$ cat src/rtl/alct_daq_pkg.sv
// Shared constants and state encoding for the ALCT DAQ stream receiver.
package alct_daq_pkg;

    localparam logic [18:0] HDR_WORD = 19'h0DB0A;
    localparam logic [18:0] TRL_WORD = 19'h0DE0D;
    localparam logic [7:0]  LEN_TAG  = 8'b00111010;
    localparam logic [5:0]  BINS_TAG = 6'h5;
    localparam logic [21:0] CRC_POLY = 22'h3;
    localparam logic [3:0]  HDR_NIB  = 4'hD;

    typedef enum logic [2:0] {
        IDLE,
        HDR,
        BODY,
        CRC_LO,
        CRC_HI,
        LEN
    } state_t;

endpackage

$ cat src/rtl/alct_daq_rx_if.sv
// DAQ stream input and per-frame status bundle between the link and the receiver.
interface alct_daq_rx_if #(
    parameter int CNT_W = 16
);
    logic [18:0]      daqp;
    logic             frame_done;
    logic             frame_ok;
    logic             crc_err;
    logic             len_err;
    logic             seq_err;
    logic [11:0]      bxn_l1a;
    logic [11:0]      l1a_cnt;
    logic [11:0]      rd_cnt;
    logic [3:0]       lct_bins;
    logic [4:0]       raw_bins;
    logic [10:0]      word_cnt;
    logic [CNT_W-1:0] good_frames;
    logic [CNT_W-1:0] bad_frames;

    modport master (
        output daqp,
        input  frame_done, frame_ok, crc_err, len_err, seq_err,
        input  bxn_l1a, l1a_cnt, rd_cnt, lct_bins, raw_bins, word_cnt,
        input  good_frames, bad_frames
    );

    modport slave (
        input  daqp,
        output frame_done, frame_ok, crc_err, len_err, seq_err,
        output bxn_l1a, l1a_cnt, rd_cnt, lct_bins, raw_bins, word_cnt,
        output good_frames, bad_frames
    );

endinterface

$ cat src/rtl/alct_daq_crc22.sv
// One-cycle CRC-22 (x^22+x+1) update over a 16-bit word, MSB first.
module alct_daq_crc22
    import alct_daq_pkg::*;
(
    input  logic [21:0] crc_in,
    input  logic [15:0] d,
    output logic [21:0] crc_out
);

    logic [21:0] c;

    always_comb begin
        c = crc_in;
        for (int i = 15; i >= 0; i--) begin
            c = (c[21] ^ d[i]) ? ({c[20:0], 1'b0} ^ CRC_POLY) : {c[20:0], 1'b0};
        end
        crc_out = c;
    end

endmodule

$ cat src/rtl/alct_daq_rx.sv
// ALCT DAQ frame receiver: frames the stream, checks CRC/length/sequence, reports status.
module alct_daq_rx
    import alct_daq_pkg::*;
#(
    parameter int MAX_WORDS = 2047,
    parameter int CNT_W     = 16
) (
    input logic          clk,
    input logic          hard_rst,
    alct_daq_rx_if.slave bus
);

    localparam logic [10:0] MAX_CNT = 11'(MAX_WORDS);

    logic [18:0]      din;
    state_t           state, state_nxt;
    logic [21:0]      crc, crc_nxt, crc_seed, crc_step;
    logic [10:0]      cnt, cnt_nxt, cnt_inc, fin_cnt;
    logic             e_crc, e_len, e_seq;
    logic             e_crc_nxt, e_len_nxt, e_seq_nxt;
    logic             fin_crc, fin_len, fin_seq;
    logic [11:0]      s_bxn, s_l1a, s_rd, s_bxn_nxt, s_l1a_nxt, s_rd_nxt;
    logic [3:0]       s_lct, s_lct_nxt;
    logic [4:0]       s_raw, s_raw_nxt;
    logic             finish, start, is_idle, is_hdr;
    logic [CNT_W-1:0] good_q, bad_q;

    assign is_idle = din[18];
    assign is_hdr  = (din == HDR_WORD);
    assign cnt_inc = cnt + 11'd1;
    // A header seen in IDLE or interrupting BODY seeds a fresh CRC
    assign crc_seed = (state == IDLE || (state == BODY && is_hdr)) ? '0 : crc;

    alct_daq_crc22 u_crc (
        .crc_in (crc_seed),
        .d      (din[15:0]),
        .crc_out(crc_step)
    );

    always_comb begin
        state_nxt = state;
        crc_nxt   = crc;
        cnt_nxt   = cnt;
        e_crc_nxt = e_crc;
        e_len_nxt = e_len;
        e_seq_nxt = e_seq;
        s_bxn_nxt = s_bxn;
        s_l1a_nxt = s_l1a;
        s_rd_nxt  = s_rd;
        s_lct_nxt = s_lct;
        s_raw_nxt = s_raw;
        finish    = 1'b0;
        start     = 1'b0;

        if (state != IDLE && is_idle) begin
            e_seq_nxt = 1'b1;
            finish    = 1'b1;
        end else begin
            case (state)
                IDLE: start = is_hdr;
                HDR: begin
                    cnt_nxt = cnt_inc;
                    crc_nxt = crc_step;
                    case (cnt)
                        11'd1: s_bxn_nxt = din[11:0];
                        11'd2: s_l1a_nxt = din[11:0];
                        11'd3: s_rd_nxt  = din[11:0];
                        11'd7: begin
                            s_lct_nxt = din[8:5];
                            s_raw_nxt = din[4:0];
                            state_nxt = BODY;
                            if (din[14:9] != BINS_TAG) e_seq_nxt = 1'b1;
                        end
                        default: ;
                    endcase
                    if (cnt <= 11'd3 && din[15:12] != HDR_NIB) e_seq_nxt = 1'b1;
                end
                BODY: begin
                    if (is_hdr) begin
                        e_seq_nxt = 1'b1;
                        finish    = 1'b1;
                        start     = 1'b1;
                    end else begin
                        cnt_nxt = cnt_inc;
                        crc_nxt = crc_step;
                        if (din == TRL_WORD) begin
                            state_nxt = CRC_LO;
                        end else if (cnt_inc == MAX_CNT) begin
                            e_len_nxt = 1'b1;
                            finish    = 1'b1;
                        end
                    end
                end
                CRC_LO: begin
                    cnt_nxt   = cnt_inc;
                    state_nxt = CRC_HI;
                    if (din[17:0] != {7'b0, crc[10:0]}) e_crc_nxt = 1'b1;
                end
                CRC_HI: begin
                    cnt_nxt   = cnt_inc;
                    state_nxt = LEN;
                    if (din[17:0] != {7'b0, crc[21:11]}) e_crc_nxt = 1'b1;
                end
                LEN: begin
                    cnt_nxt = cnt_inc;
                    finish  = 1'b1;
                    if (din[18:11] != LEN_TAG) e_seq_nxt = 1'b1;
                    if (din[10:0] != cnt_inc) e_len_nxt = 1'b1;
                end
                default: state_nxt = IDLE;
            endcase
        end

        // Snapshot the ending frame before a same-cycle restart overwrites it
        fin_crc = e_crc_nxt;
        fin_len = e_len_nxt;
        fin_seq = e_seq_nxt;
        fin_cnt = cnt_nxt;

        if (finish) state_nxt = IDLE;
        if (start) begin
            state_nxt = HDR;
            crc_nxt   = crc_step;
            cnt_nxt   = 11'd1;
            e_crc_nxt = 1'b0;
            e_len_nxt = 1'b0;
            e_seq_nxt = 1'b0;
            // Cleared so an early abort never reports a previous frame's fields
            s_bxn_nxt = '0;
            s_l1a_nxt = '0;
            s_rd_nxt  = '0;
            s_lct_nxt = '0;
            s_raw_nxt = '0;
        end
    end

    always_ff @(posedge clk) begin
        if (hard_rst) begin
            din            <= '0;
            state          <= IDLE;
            crc            <= '0;
            cnt            <= '0;
            e_crc          <= 1'b0;
            e_len          <= 1'b0;
            e_seq          <= 1'b0;
            s_bxn          <= '0;
            s_l1a          <= '0;
            s_rd           <= '0;
            s_lct          <= '0;
            s_raw          <= '0;
            good_q         <= '0;
            bad_q          <= '0;
            bus.frame_done <= 1'b0;
            bus.frame_ok   <= 1'b0;
            bus.crc_err    <= 1'b0;
            bus.len_err    <= 1'b0;
            bus.seq_err    <= 1'b0;
            bus.bxn_l1a    <= '0;
            bus.l1a_cnt    <= '0;
            bus.rd_cnt     <= '0;
            bus.lct_bins   <= '0;
            bus.raw_bins   <= '0;
            bus.word_cnt   <= '0;
        end else begin
            din            <= bus.daqp;
            state          <= state_nxt;
            crc            <= crc_nxt;
            cnt            <= cnt_nxt;
            e_crc          <= e_crc_nxt;
            e_len          <= e_len_nxt;
            e_seq          <= e_seq_nxt;
            s_bxn          <= s_bxn_nxt;
            s_l1a          <= s_l1a_nxt;
            s_rd           <= s_rd_nxt;
            s_lct          <= s_lct_nxt;
            s_raw          <= s_raw_nxt;
            bus.frame_done <= finish;
            if (finish) begin
                bus.frame_ok <= !(fin_crc | fin_len | fin_seq);
                bus.crc_err  <= fin_crc;
                bus.len_err  <= fin_len;
                bus.seq_err  <= fin_seq;
                bus.bxn_l1a  <= s_bxn_nxt;
                bus.l1a_cnt  <= s_l1a_nxt;
                bus.rd_cnt   <= s_rd_nxt;
                bus.lct_bins <= s_lct_nxt;
                bus.raw_bins <= s_raw_nxt;
                bus.word_cnt <= fin_cnt;
                if (!(fin_crc | fin_len | fin_seq)) begin
                    if (good_q != '1) good_q <= good_q + CNT_W'(1);
                end else begin
                    if (bad_q != '1) bad_q <= bad_q + CNT_W'(1);
                end
            end
            // A restart in the same cycle must still report the ending frame's fields
            if (finish && start) begin
                bus.bxn_l1a  <= s_bxn;
                bus.l1a_cnt  <= s_l1a;
                bus.rd_cnt   <= s_rd;
                bus.lct_bins <= s_lct;
                bus.raw_bins <= s_raw;
            end
        end
    end

    assign bus.good_frames = good_q;
    assign bus.bad_frames  = bad_q;

endmodule

$ cat src/flat_wrapper.sv
// flat-port wrapper written by rule: the top's interface ports become plain ports
module alct_daq_rx_flat import alct_daq_pkg::*;
#(
    parameter int MAX_WORDS = 2047,
    parameter int CNT_W     = 16
)
  (clk, hard_rst, bus_daqp, bus_frame_done, bus_frame_ok, bus_crc_err, bus_len_err, bus_seq_err, bus_bxn_l1a, bus_l1a_cnt, bus_rd_cnt, bus_lct_bins, bus_raw_bins, bus_word_cnt, bus_good_frames, bus_bad_frames);
  alct_daq_rx_if #(.CNT_W(CNT_W)) bus_i ();
  input logic clk;
  input logic hard_rst;
  input wire logic [$bits(bus_i.daqp)-1:0] bus_daqp;
  output wire logic [$bits(bus_i.frame_done)-1:0] bus_frame_done;
  output wire logic [$bits(bus_i.frame_ok)-1:0] bus_frame_ok;
  output wire logic [$bits(bus_i.crc_err)-1:0] bus_crc_err;
  output wire logic [$bits(bus_i.len_err)-1:0] bus_len_err;
  output wire logic [$bits(bus_i.seq_err)-1:0] bus_seq_err;
  output wire logic [$bits(bus_i.bxn_l1a)-1:0] bus_bxn_l1a;
  output wire logic [$bits(bus_i.l1a_cnt)-1:0] bus_l1a_cnt;
  output wire logic [$bits(bus_i.rd_cnt)-1:0] bus_rd_cnt;
  output wire logic [$bits(bus_i.lct_bins)-1:0] bus_lct_bins;
  output wire logic [$bits(bus_i.raw_bins)-1:0] bus_raw_bins;
  output wire logic [$bits(bus_i.word_cnt)-1:0] bus_word_cnt;
  output wire logic [$bits(bus_i.good_frames)-1:0] bus_good_frames;
  output wire logic [$bits(bus_i.bad_frames)-1:0] bus_bad_frames;
  assign bus_i.daqp = bus_daqp;
  assign bus_frame_done = bus_i.frame_done;
  assign bus_frame_ok = bus_i.frame_ok;
  assign bus_crc_err = bus_i.crc_err;
  assign bus_len_err = bus_i.len_err;
  assign bus_seq_err = bus_i.seq_err;
  assign bus_bxn_l1a = bus_i.bxn_l1a;
  assign bus_l1a_cnt = bus_i.l1a_cnt;
  assign bus_rd_cnt = bus_i.rd_cnt;
  assign bus_lct_bins = bus_i.lct_bins;
  assign bus_raw_bins = bus_i.raw_bins;
  assign bus_word_cnt = bus_i.word_cnt;
  assign bus_good_frames = bus_i.good_frames;
  assign bus_bad_frames = bus_i.bad_frames;
  alct_daq_rx #(.MAX_WORDS(MAX_WORDS), .CNT_W(CNT_W)) u_core (.clk(clk), .hard_rst(hard_rst), .bus(bus_i));
endmodule
$ cat config.mk
export PLATFORM = asap7
export DESIGN_NAME = alct_daq_rx_flat
export DESIGN_NICKNAME = d
export VERILOG_FILES = /design/src/rtl/alct_daq_pkg.sv /design/src/rtl/alct_daq_rx_if.sv /design/src/rtl/alct_daq_crc22.sv /design/src/rtl/alct_daq_rx.sv /design/src/flat_wrapper.sv
export SDC_FILE = /design/constraint.sdc
export NUM_CORES = 1
export LEC_CHECK = 0
export BUFFER_PORTS_ARGS = -buffer_cell BUFx2_ASAP7_75t_R
export CORE_ASPECT_RATIO = 1.25
export CORE_MARGIN = 1
export CORE_UTILIZATION = 40
export CORNER = BC
export DETAILED_ROUTE_END_ITERATION = 12
export PLACE_DENSITY_LB_ADDON = 0.08
export SLEW_MARGIN = 10
export SYNTH_ARGS = -nofsm -noshare
export SYNTH_HDL_FRONTEND = slang
export SYNTH_SLANG_ARGS = --single-unit
$ cat constraint.sdc
# times in ps, capacitances in fF
create_clock -name clk -period 320 [get_ports clk]
set_input_delay 64 -clock clk [delete_from_list [all_inputs] [get_ports clk]]
set_output_delay 64 -clock clk [all_outputs]
set_load 1 [all_outputs]
; ---- Word-level counts from Yosys, hierarchy flattened
; Cells that the tools add are included.
[classes]
addsub = 3
magnitude_cmp = 1
n_eq_ne = 30
muxes = 87
bitwise = 37
n_reduce_logical = 19
[ops]
columns = op, count
row1 = $mux W12, 18
row2 = $mux W22, 4
row3 = $pmux W22 S2, 1
row4 = $eq A19 B16 Y1 const B, 2
row5 = $ne A18 B11 Y1, 2
row6 = $add A16 B1 Y16 const B, 2
row7 = $mux W2, 16
row8 = $ne A16 B16 Y1 const B, 2
row9 = $not A2 Y2, 16
row10 = $mux W5, 6
row11 = $mux W1, 24
row12 = $mux W4, 6
row13 = $eq A11 B2 Y1 const B, 2
row14 = $mux W11, 2
row15 = $pmux W11 S2, 1
row16 = $xor A1 B1 Y1, 16
row17 = $pmux W3 S5, 1
row18 = $ne A4 B2 Y1 const B, 3
row19 = $add A11 B1 Y11 const B, 1
row20 = $eq A11 B1 Y1 const B, 1
row21 = $eq A11 B11 Y1 const B, 1
row22 = $eq A11 B3 Y1 const B, 1
row23 = $le A11 B2 Y1 const B, 1
row24 = $ne A11 B11 Y1, 1
row25 = other kinds (26), 47
[word_totals]
register_bits = 196
input_bits = 21
out_inout_bits = 93

; ---- Depth between registers and ports, before layout
[depth]
ltp_word = 40
ltp_mapped = 13
depth_no_buf = 9

; ---- By module
; Synthesis repeated with hierarchy kept, for this count alone.
[unflattened]
hier_cells = 1242
hier_area_um2 = 151.501
[modules_own_cells]
columns = mod, n_inst, cells_per_inst, area_each_um2, seq_area_each_um2
row1 = alct_daq_rx, 1, 1205, 145.552, 57.154
row2 = alct_daq_crc22, 1, 37, 5.949, 0.000

; ---- Least setup slack after synthesis
; Ideal clock, no wire load.
[synth_path]
kind = reg-to-reg
startpoint = reg u_core.din[7]
endpoint = reg u_core.good_q[7] (netlist: u_core.bus.good_frames[7])
arrival_time_ps = 301.4
required_ps = 304.8
path_slack_ps = 3.4
stages_incl_launch_ff = 13
cell_sequence = DFFHQNx1 -> INVx1 -> OR5x1 -> OR5x1 -> BUFx3 -> OA211x2 -> BUFx3 -> NAND2x2 -> OAI21x1 -> OR3x2 -> BUFx6f -> OAI21x1 -> OA211x2
[synth_via]
elab_chain_len = 9
word_cells_on_any_way = 25
classes_between = eq/ne (5) / mux (16) / bitwise (3) / reduce/logical (1)
[synth_lines]
columns = element, line_no
row1 = from (decl), alct_daq_rx.sv:15  ; logic [18:0] din;
row2 = from (signal assigned), alct_daq_rx.sv:165  ; din <= bus.daqp;
row3 = $eq A19 B16 Y1, alct_daq_rx.sv:86  ; if (din == TRL_WORD) begin
row4 = $mux W1, alct_daq_rx.sv:86
row5 = $mux W1, alct_daq_rx.sv:79  ; if (is_hdr) begin
row6 = $pmux W1 S2, alct_daq_rx.sv:59  ; case (state)
row7 = $mux W1, alct_daq_rx.sv:55  ; if (state != IDLE && is_idle) begin
row8 = $or A1 B1 Y1 (2 in a row), alct_daq_rx.sv:189  ; if (!(fin_crc | fin_len | fin_seq)) begin
row9 = $not A1 Y1 (no line), n/a
row10 = $reduce_and A3 Y1 (no line) *, n/a
row11 = to (signal assigned), alct_daq_rx.sv:190  ; if (good_q != '1) good_q <= good_q + CNT_W'(1);
row12 = to (decl), alct_daq_rx.sv:26  ; logic [CNT_W-1:0] good_q, bad_q;
; Every way passes the cells marked *; elsewhere a longest branch is shown, timed or not.
; A chain may end at the register's enable or synchronous reset.

; ---- Worst setup path after layout
[layout_path]
startpoint = reg u_core.din[9]
endpoint = reg, netlist name u_core.bus.lct_bins[3]
[layout_via]
elab_chain_len = 7
word_cells_on_any_way = 14
classes_between = eq/ne (2) / mux (10) / reduce/logical (2)
[layout_lines]
columns = element, line_no
row1 = "$eq A19 B16 Y1, on equally long branches", "alct_daq_rx.sv:29, alct_daq_rx.sv:86"
row2 = "$mux W1, on equally long branches", "alct_daq_rx.sv:79, alct_daq_rx.sv:86"
row3 = $pmux W1 S2 or $mux W1 (tied branches), "alct_daq_rx.sv:59, alct_daq_rx.sv:79"
row4 = $mux W1 or $pmux W1 S2 (tied branches), "alct_daq_rx.sv:55, alct_daq_rx.sv:59"
row5 = $mux W4 or $mux W1 (tied branches), "alct_daq_rx.sv:121, alct_daq_rx.sv:55"
row6 = $mux W4 or $logic_and A1 B1 Y1 (tied branches), "alct_daq_rx.sv:178, alct_daq_rx.sv:196"
row7 = $mux W4 or $reduce_bool A2 Y1 (tied branches), n/a
; Parallel ways exist; a longest one is shown, timed or not. The select of a mux whose other input is x is not followed.

==> results.sh <==
export IMPL_postCtsSetupRepairBufs=0
export IMPL_ant_nets_after_route=0
export IMPL_synth_flop_cell="DFFHQNx1"
export IMPL_post_drt_via_cell_ratio=7.07
export IMPL_postSynthRegisterBits=196
export IMPL_port_buffer_count=113
export IMPL_drt_pass1_iterations=4
export IMPL_max_cap_violation_count=0
export IMPL_critical_path_slowest_cell="OA211x2"
export IMPL_drv_slew=0
export IMPL_clock_skew_ps=7.94
export IMPL_dieArea_um2=451
export IMPL_worst_slew_pin_transition_ps=127
export IMPL_p_sw_uw=476
export IMPL_fp_dieW_um=19.2
export IMPL_global_route_usage_total=0.0882
export IMPL_critical_path_startpoint_type="flop"
export IMPL_timing_setup_tns_ps=0
export IMPL_layout_worst_path_cycle_share=0.986
export IMPL_end_kind="flop"
export IMPL_final_weighted_congestion_in_routability_driven_placement=0.548
export IMPL_mostFrequentLayoutCells="194 x DFFHQNx1, 127 x INVx1, 113 x BUFx2"
export IMPL_timing_rr_end="u_core.bus.lct_bins[3]"
export IMPL_timing_hold_worst_endpoint="u_core.din[11]"
export IMPL_design_portCount=114
export IMPL_syn_area_um2=148
export IMPL_die_height_um=23.5
export IMPL_finalPower_uw=2110
export IMPL_power_sequential_fraction=0.444
export IMPL_worstRegToRegCells=9
export IMPL_hp_start="bus_daqp[11]"
export IMPL_cpPeakStageDelay_ps=56
export IMPL_synth_avg_cell_area_um2=0.132
export IMPL_setup_worst_path_class="flop to flop"
export IMPL_starting_density_of_the_core=0.405
export IMPL_ys_seq_area_frac=0.387
export IMPL_critical_path_reg2reg_startpoint="u_core.din[9]"
export IMPL_route_vias_total=10008
export IMPL_fp_coreArea_um2=365
export IMPL_irDropWorstVdd_mv=5.87
export IMPL_syn_inst=1116
export IMPL_layout_cells_non_filler=1416
export IMPL_routed_wire_length_per_instance_um=2.32
export IMPL_syn_to_final_growth_pct=15.2
export IMPL_async_flop_share=0
export IMPL_total_leakage_power_uw=0.120
export IMPL_largest_net_degree_at_the_start_of_global_routing=55
export IMPL_grt_pass1_wl_um=4960
export IMPL_status="complete, no violations"
export IMPL_setup_viols_final=0
export IMPL_clock_root_buffer="BUFx8"
export IMPL_insertedDiodeCount=0
export IMPL_fmaxAchievable_mhz=3170
export IMPL_rsz0062_at_grt="yes"
export IMPL_drc=0
export IMPL_internal_power_summed_over_all_cells_uw=1630
export IMPL_fp_row_count=79
export IMPL_cellPowerDensity_mw_per_mm2=12400
export IMPL_crit_fanout=54
export IMPL_hpwl_um=2440
export IMPL_global_route_overflow_total=0
export IMPL_worst_hold_path_type="input port to flop"
export IMPL_final_routed_wirelength_um=3290
export IMPL_htree_levels=4
export IMPL_postPlaceCellArea_um2=162
export IMPL_cp_cell_sequence="BUFx3 > NOR2x1 > AND5x1 > AO31x2 > OR3x1 > NAND2x2 > BUFx6f > OA211x2 > AOI211x1"
export IMPL_pwr_share_clk=0.509
export IMPL_cell_count_after_placement=1385
export IMPL_final_common_cell="DFFHQNx1"
export IMPL_worst_setup_hold_path_clk_slew_ps=14
export IMPL_switching_share=0.226
export IMPL_final_hold_violation_count=0
export IMPL_timing_slew_headroom=0.603
export IMPL_clock_sink_count=196
export IMPL_tritoncts_num_buffers=17
export IMPL_layout_nets=1267
export IMPL_cts_tree="built"
export IMPL_yosysWarnings=1
export IMPL_postLayoutCellArea_um2=170
export IMPL_ys_types=44
export IMPL_final_core_utilization=0.466
export IMPL_reg2reg_setup_slack_ps=4
export IMPL_clk_latency_ps=64
export IMPL_power_share_combinational=0.047
export IMPL_post_route_min_period_ps=316
export IMPL_cp_data_required_time_ps=367
export IMPL_grt_pass1_vias=9184
export IMPL_drt_first_iter_violations=252
export IMPL_ratio_of_cells_with_drive_above_1_in_the_final_layout=0.422
export IMPL_crit_arrival_ps=362
export IMPL_ctsLongestPathBuffers=2
export IMPL_min_delay_path_depth=2
export IMPL_postSynthNetCount=1137
## critical path: cells and delay by family (launching register included)
kind	cells	cell delay [ps]
simple gates	4	89
compound gates	3	86
buf+inv	2	44
flops	1	43
## through the flow
step / setup slack, ps / hold slack (ps)
6_report: 4.48 / 10.2
4_1_cts: 5.53 / 8.96
5_1_grt: -0.238 / 8.47
3_5_place_dp: 7.83 / 40.0
2_1_floorplan: 3.45 / 37.7
3_3_place_gp: 9.64 / 40.2
## power groups by stage
stage	Clock (uW)	Combinational, uW	Sequential, uW
floorplan	0	79.1	961
global placement	0	101	964
detailed placement	0	100	964
CTS	1080	101	935
global route	1110	104	934
finish	1070	99.8	935
## metal layers
metal  vias to the layer above  track usage  wire, um  part of all wire
M1                        4015            -         -                 -
M2                        5540        0.195      1340              0.41
M3                         379        0.190      1720              0.52
M4                          74       0.0187       148             0.045
M5                           0       0.0240        75             0.023
M6                           0            0         0                 0
M7                           -            0         0                 0
## worst max-delay path by stage
stage,start,end,cells past startpoint
after floorplan,u_core.din[7],u_core.bus.good_frames[7],12
after global placement,u_core.state[0],u_core.bus.bad_frames[7],10
after global routing,u_core.din[9],u_core.bus.good_frames[4],11
final,u_core.din[9],u_core.bus.lct_bins[3],9
after detailed placement,u_core.state[0],u_core.bus.bad_frames[7],10
after CTS,u_core.din[4],u_core.bus.good_frames[4],10
## state kept, by name, indices dropped and copies added, names as in the netlist, 3 cells and up
| register | flops |
|---|---|
| u_core.bus.word_cnt | 11 |
| u_core.s_bxn | 12 |
| u_core.bus.rd_cnt | 12 |
| u_core.bus.bad_frames | 16 |
| u_core.bus.good_frames | 16 |
| u_core.bus.lct_bins | 4 |
| u_core.bus.l1a_cnt | 12 |
| u_core.s_rd | 12 |
| u_core.crc | 22 |
| u_core.s_lct | 4 |
| u_core.state | 3 |
| u_core.din | 19 |
| u_core.cnt | 11 |
| u_core.s_raw | 5 |
| u_core.s_l1a | 12 |
| u_core.bus.bxn_l1a | 12 |
| u_core.bus.raw_bins | 5 |
## final cells by class
type	instances	area [um^2]
fill	1934	195
multi-input combinational	709	78.2
sequential	196	57.2
timing repair buffer	191	16.1
clock buffer	22	6.97
inverter	131	5.79
tap	158	4.61
clock inverter	9	1.34
## cells in the mapped netlist (2+ instances only)
| cell type | number | area share |
|---|---|---|
| INVx2 | 3 | 0.0012 |
| OR5x1 | 10 | 0.0079 |
| BUFx4f | 2 | 0.0016 |
| OA31x2 | 2 | 0.0030 |
| AO31x2 | 3 | 0.0047 |
| OA21x2 | 70 | 0.048 |
| NOR2x1 | 80 | 0.047 |
| XOR2x2 | 26 | 0.028 |
| NAND2x1 | 86 | 0.051 |
| AND2x2 | 63 | 0.037 |
| BUFx3 | 7 | 0.0041 |
| OR4x1 | 22 | 0.015 |
| BUFx2 | 62 | 0.031 |
| OAI21x1 | 19 | 0.015 |
| OR3x1 | 26 | 0.015 |
| OR2x2 | 14 | 0.0083 |
| OA211x2 | 81 | 0.064 |
| INVx1 | 128 | 0.038 |
| AOI21x1 | 6 | 0.0047 |
| NAND3x1 | 2 | 0.0022 |
| DFFHQNx1 | 196 | 0.39 |
| OAI22x1 | 7 | 0.0069 |
| AND4x1 | 9 | 0.0062 |
| NAND2x2 | 2 | 0.0020 |
| BUFx6f | 6 | 0.0059 |
| AO21x1 | 35 | 0.021 |
| XNOR2x2 | 35 | 0.038 |
| XNOR2x1 | 3 | 0.0036 |
| AND3x1 | 43 | 0.025 |
| AO221x1 | 3 | 0.0030 |
| AOI211x1 | 48 | 0.057 |
| AND5x1 | 5 | 0.0039 |
## repair_timing
item,in CTS,in global routing
gates resized for setup,0,4
hold buffers,0,0
hold endpoints to repair,0,0
endpoints found under the setup margin,0,4
## cells by family (layout without fill, tap and decap cells)
logic type                Yosys count  after routing  share of synthesized area
xor gates and xnor gates           64             64                     0.0698
AOI/OAI and AO/OA                 279            279                      0.232
and+or+nand+nor                   366            366                      0.227
buffers and inverters             211            353                     0.0846
DFF                               196            196                      0.387
Note: power is estimated with default switching activity, not from simulation.
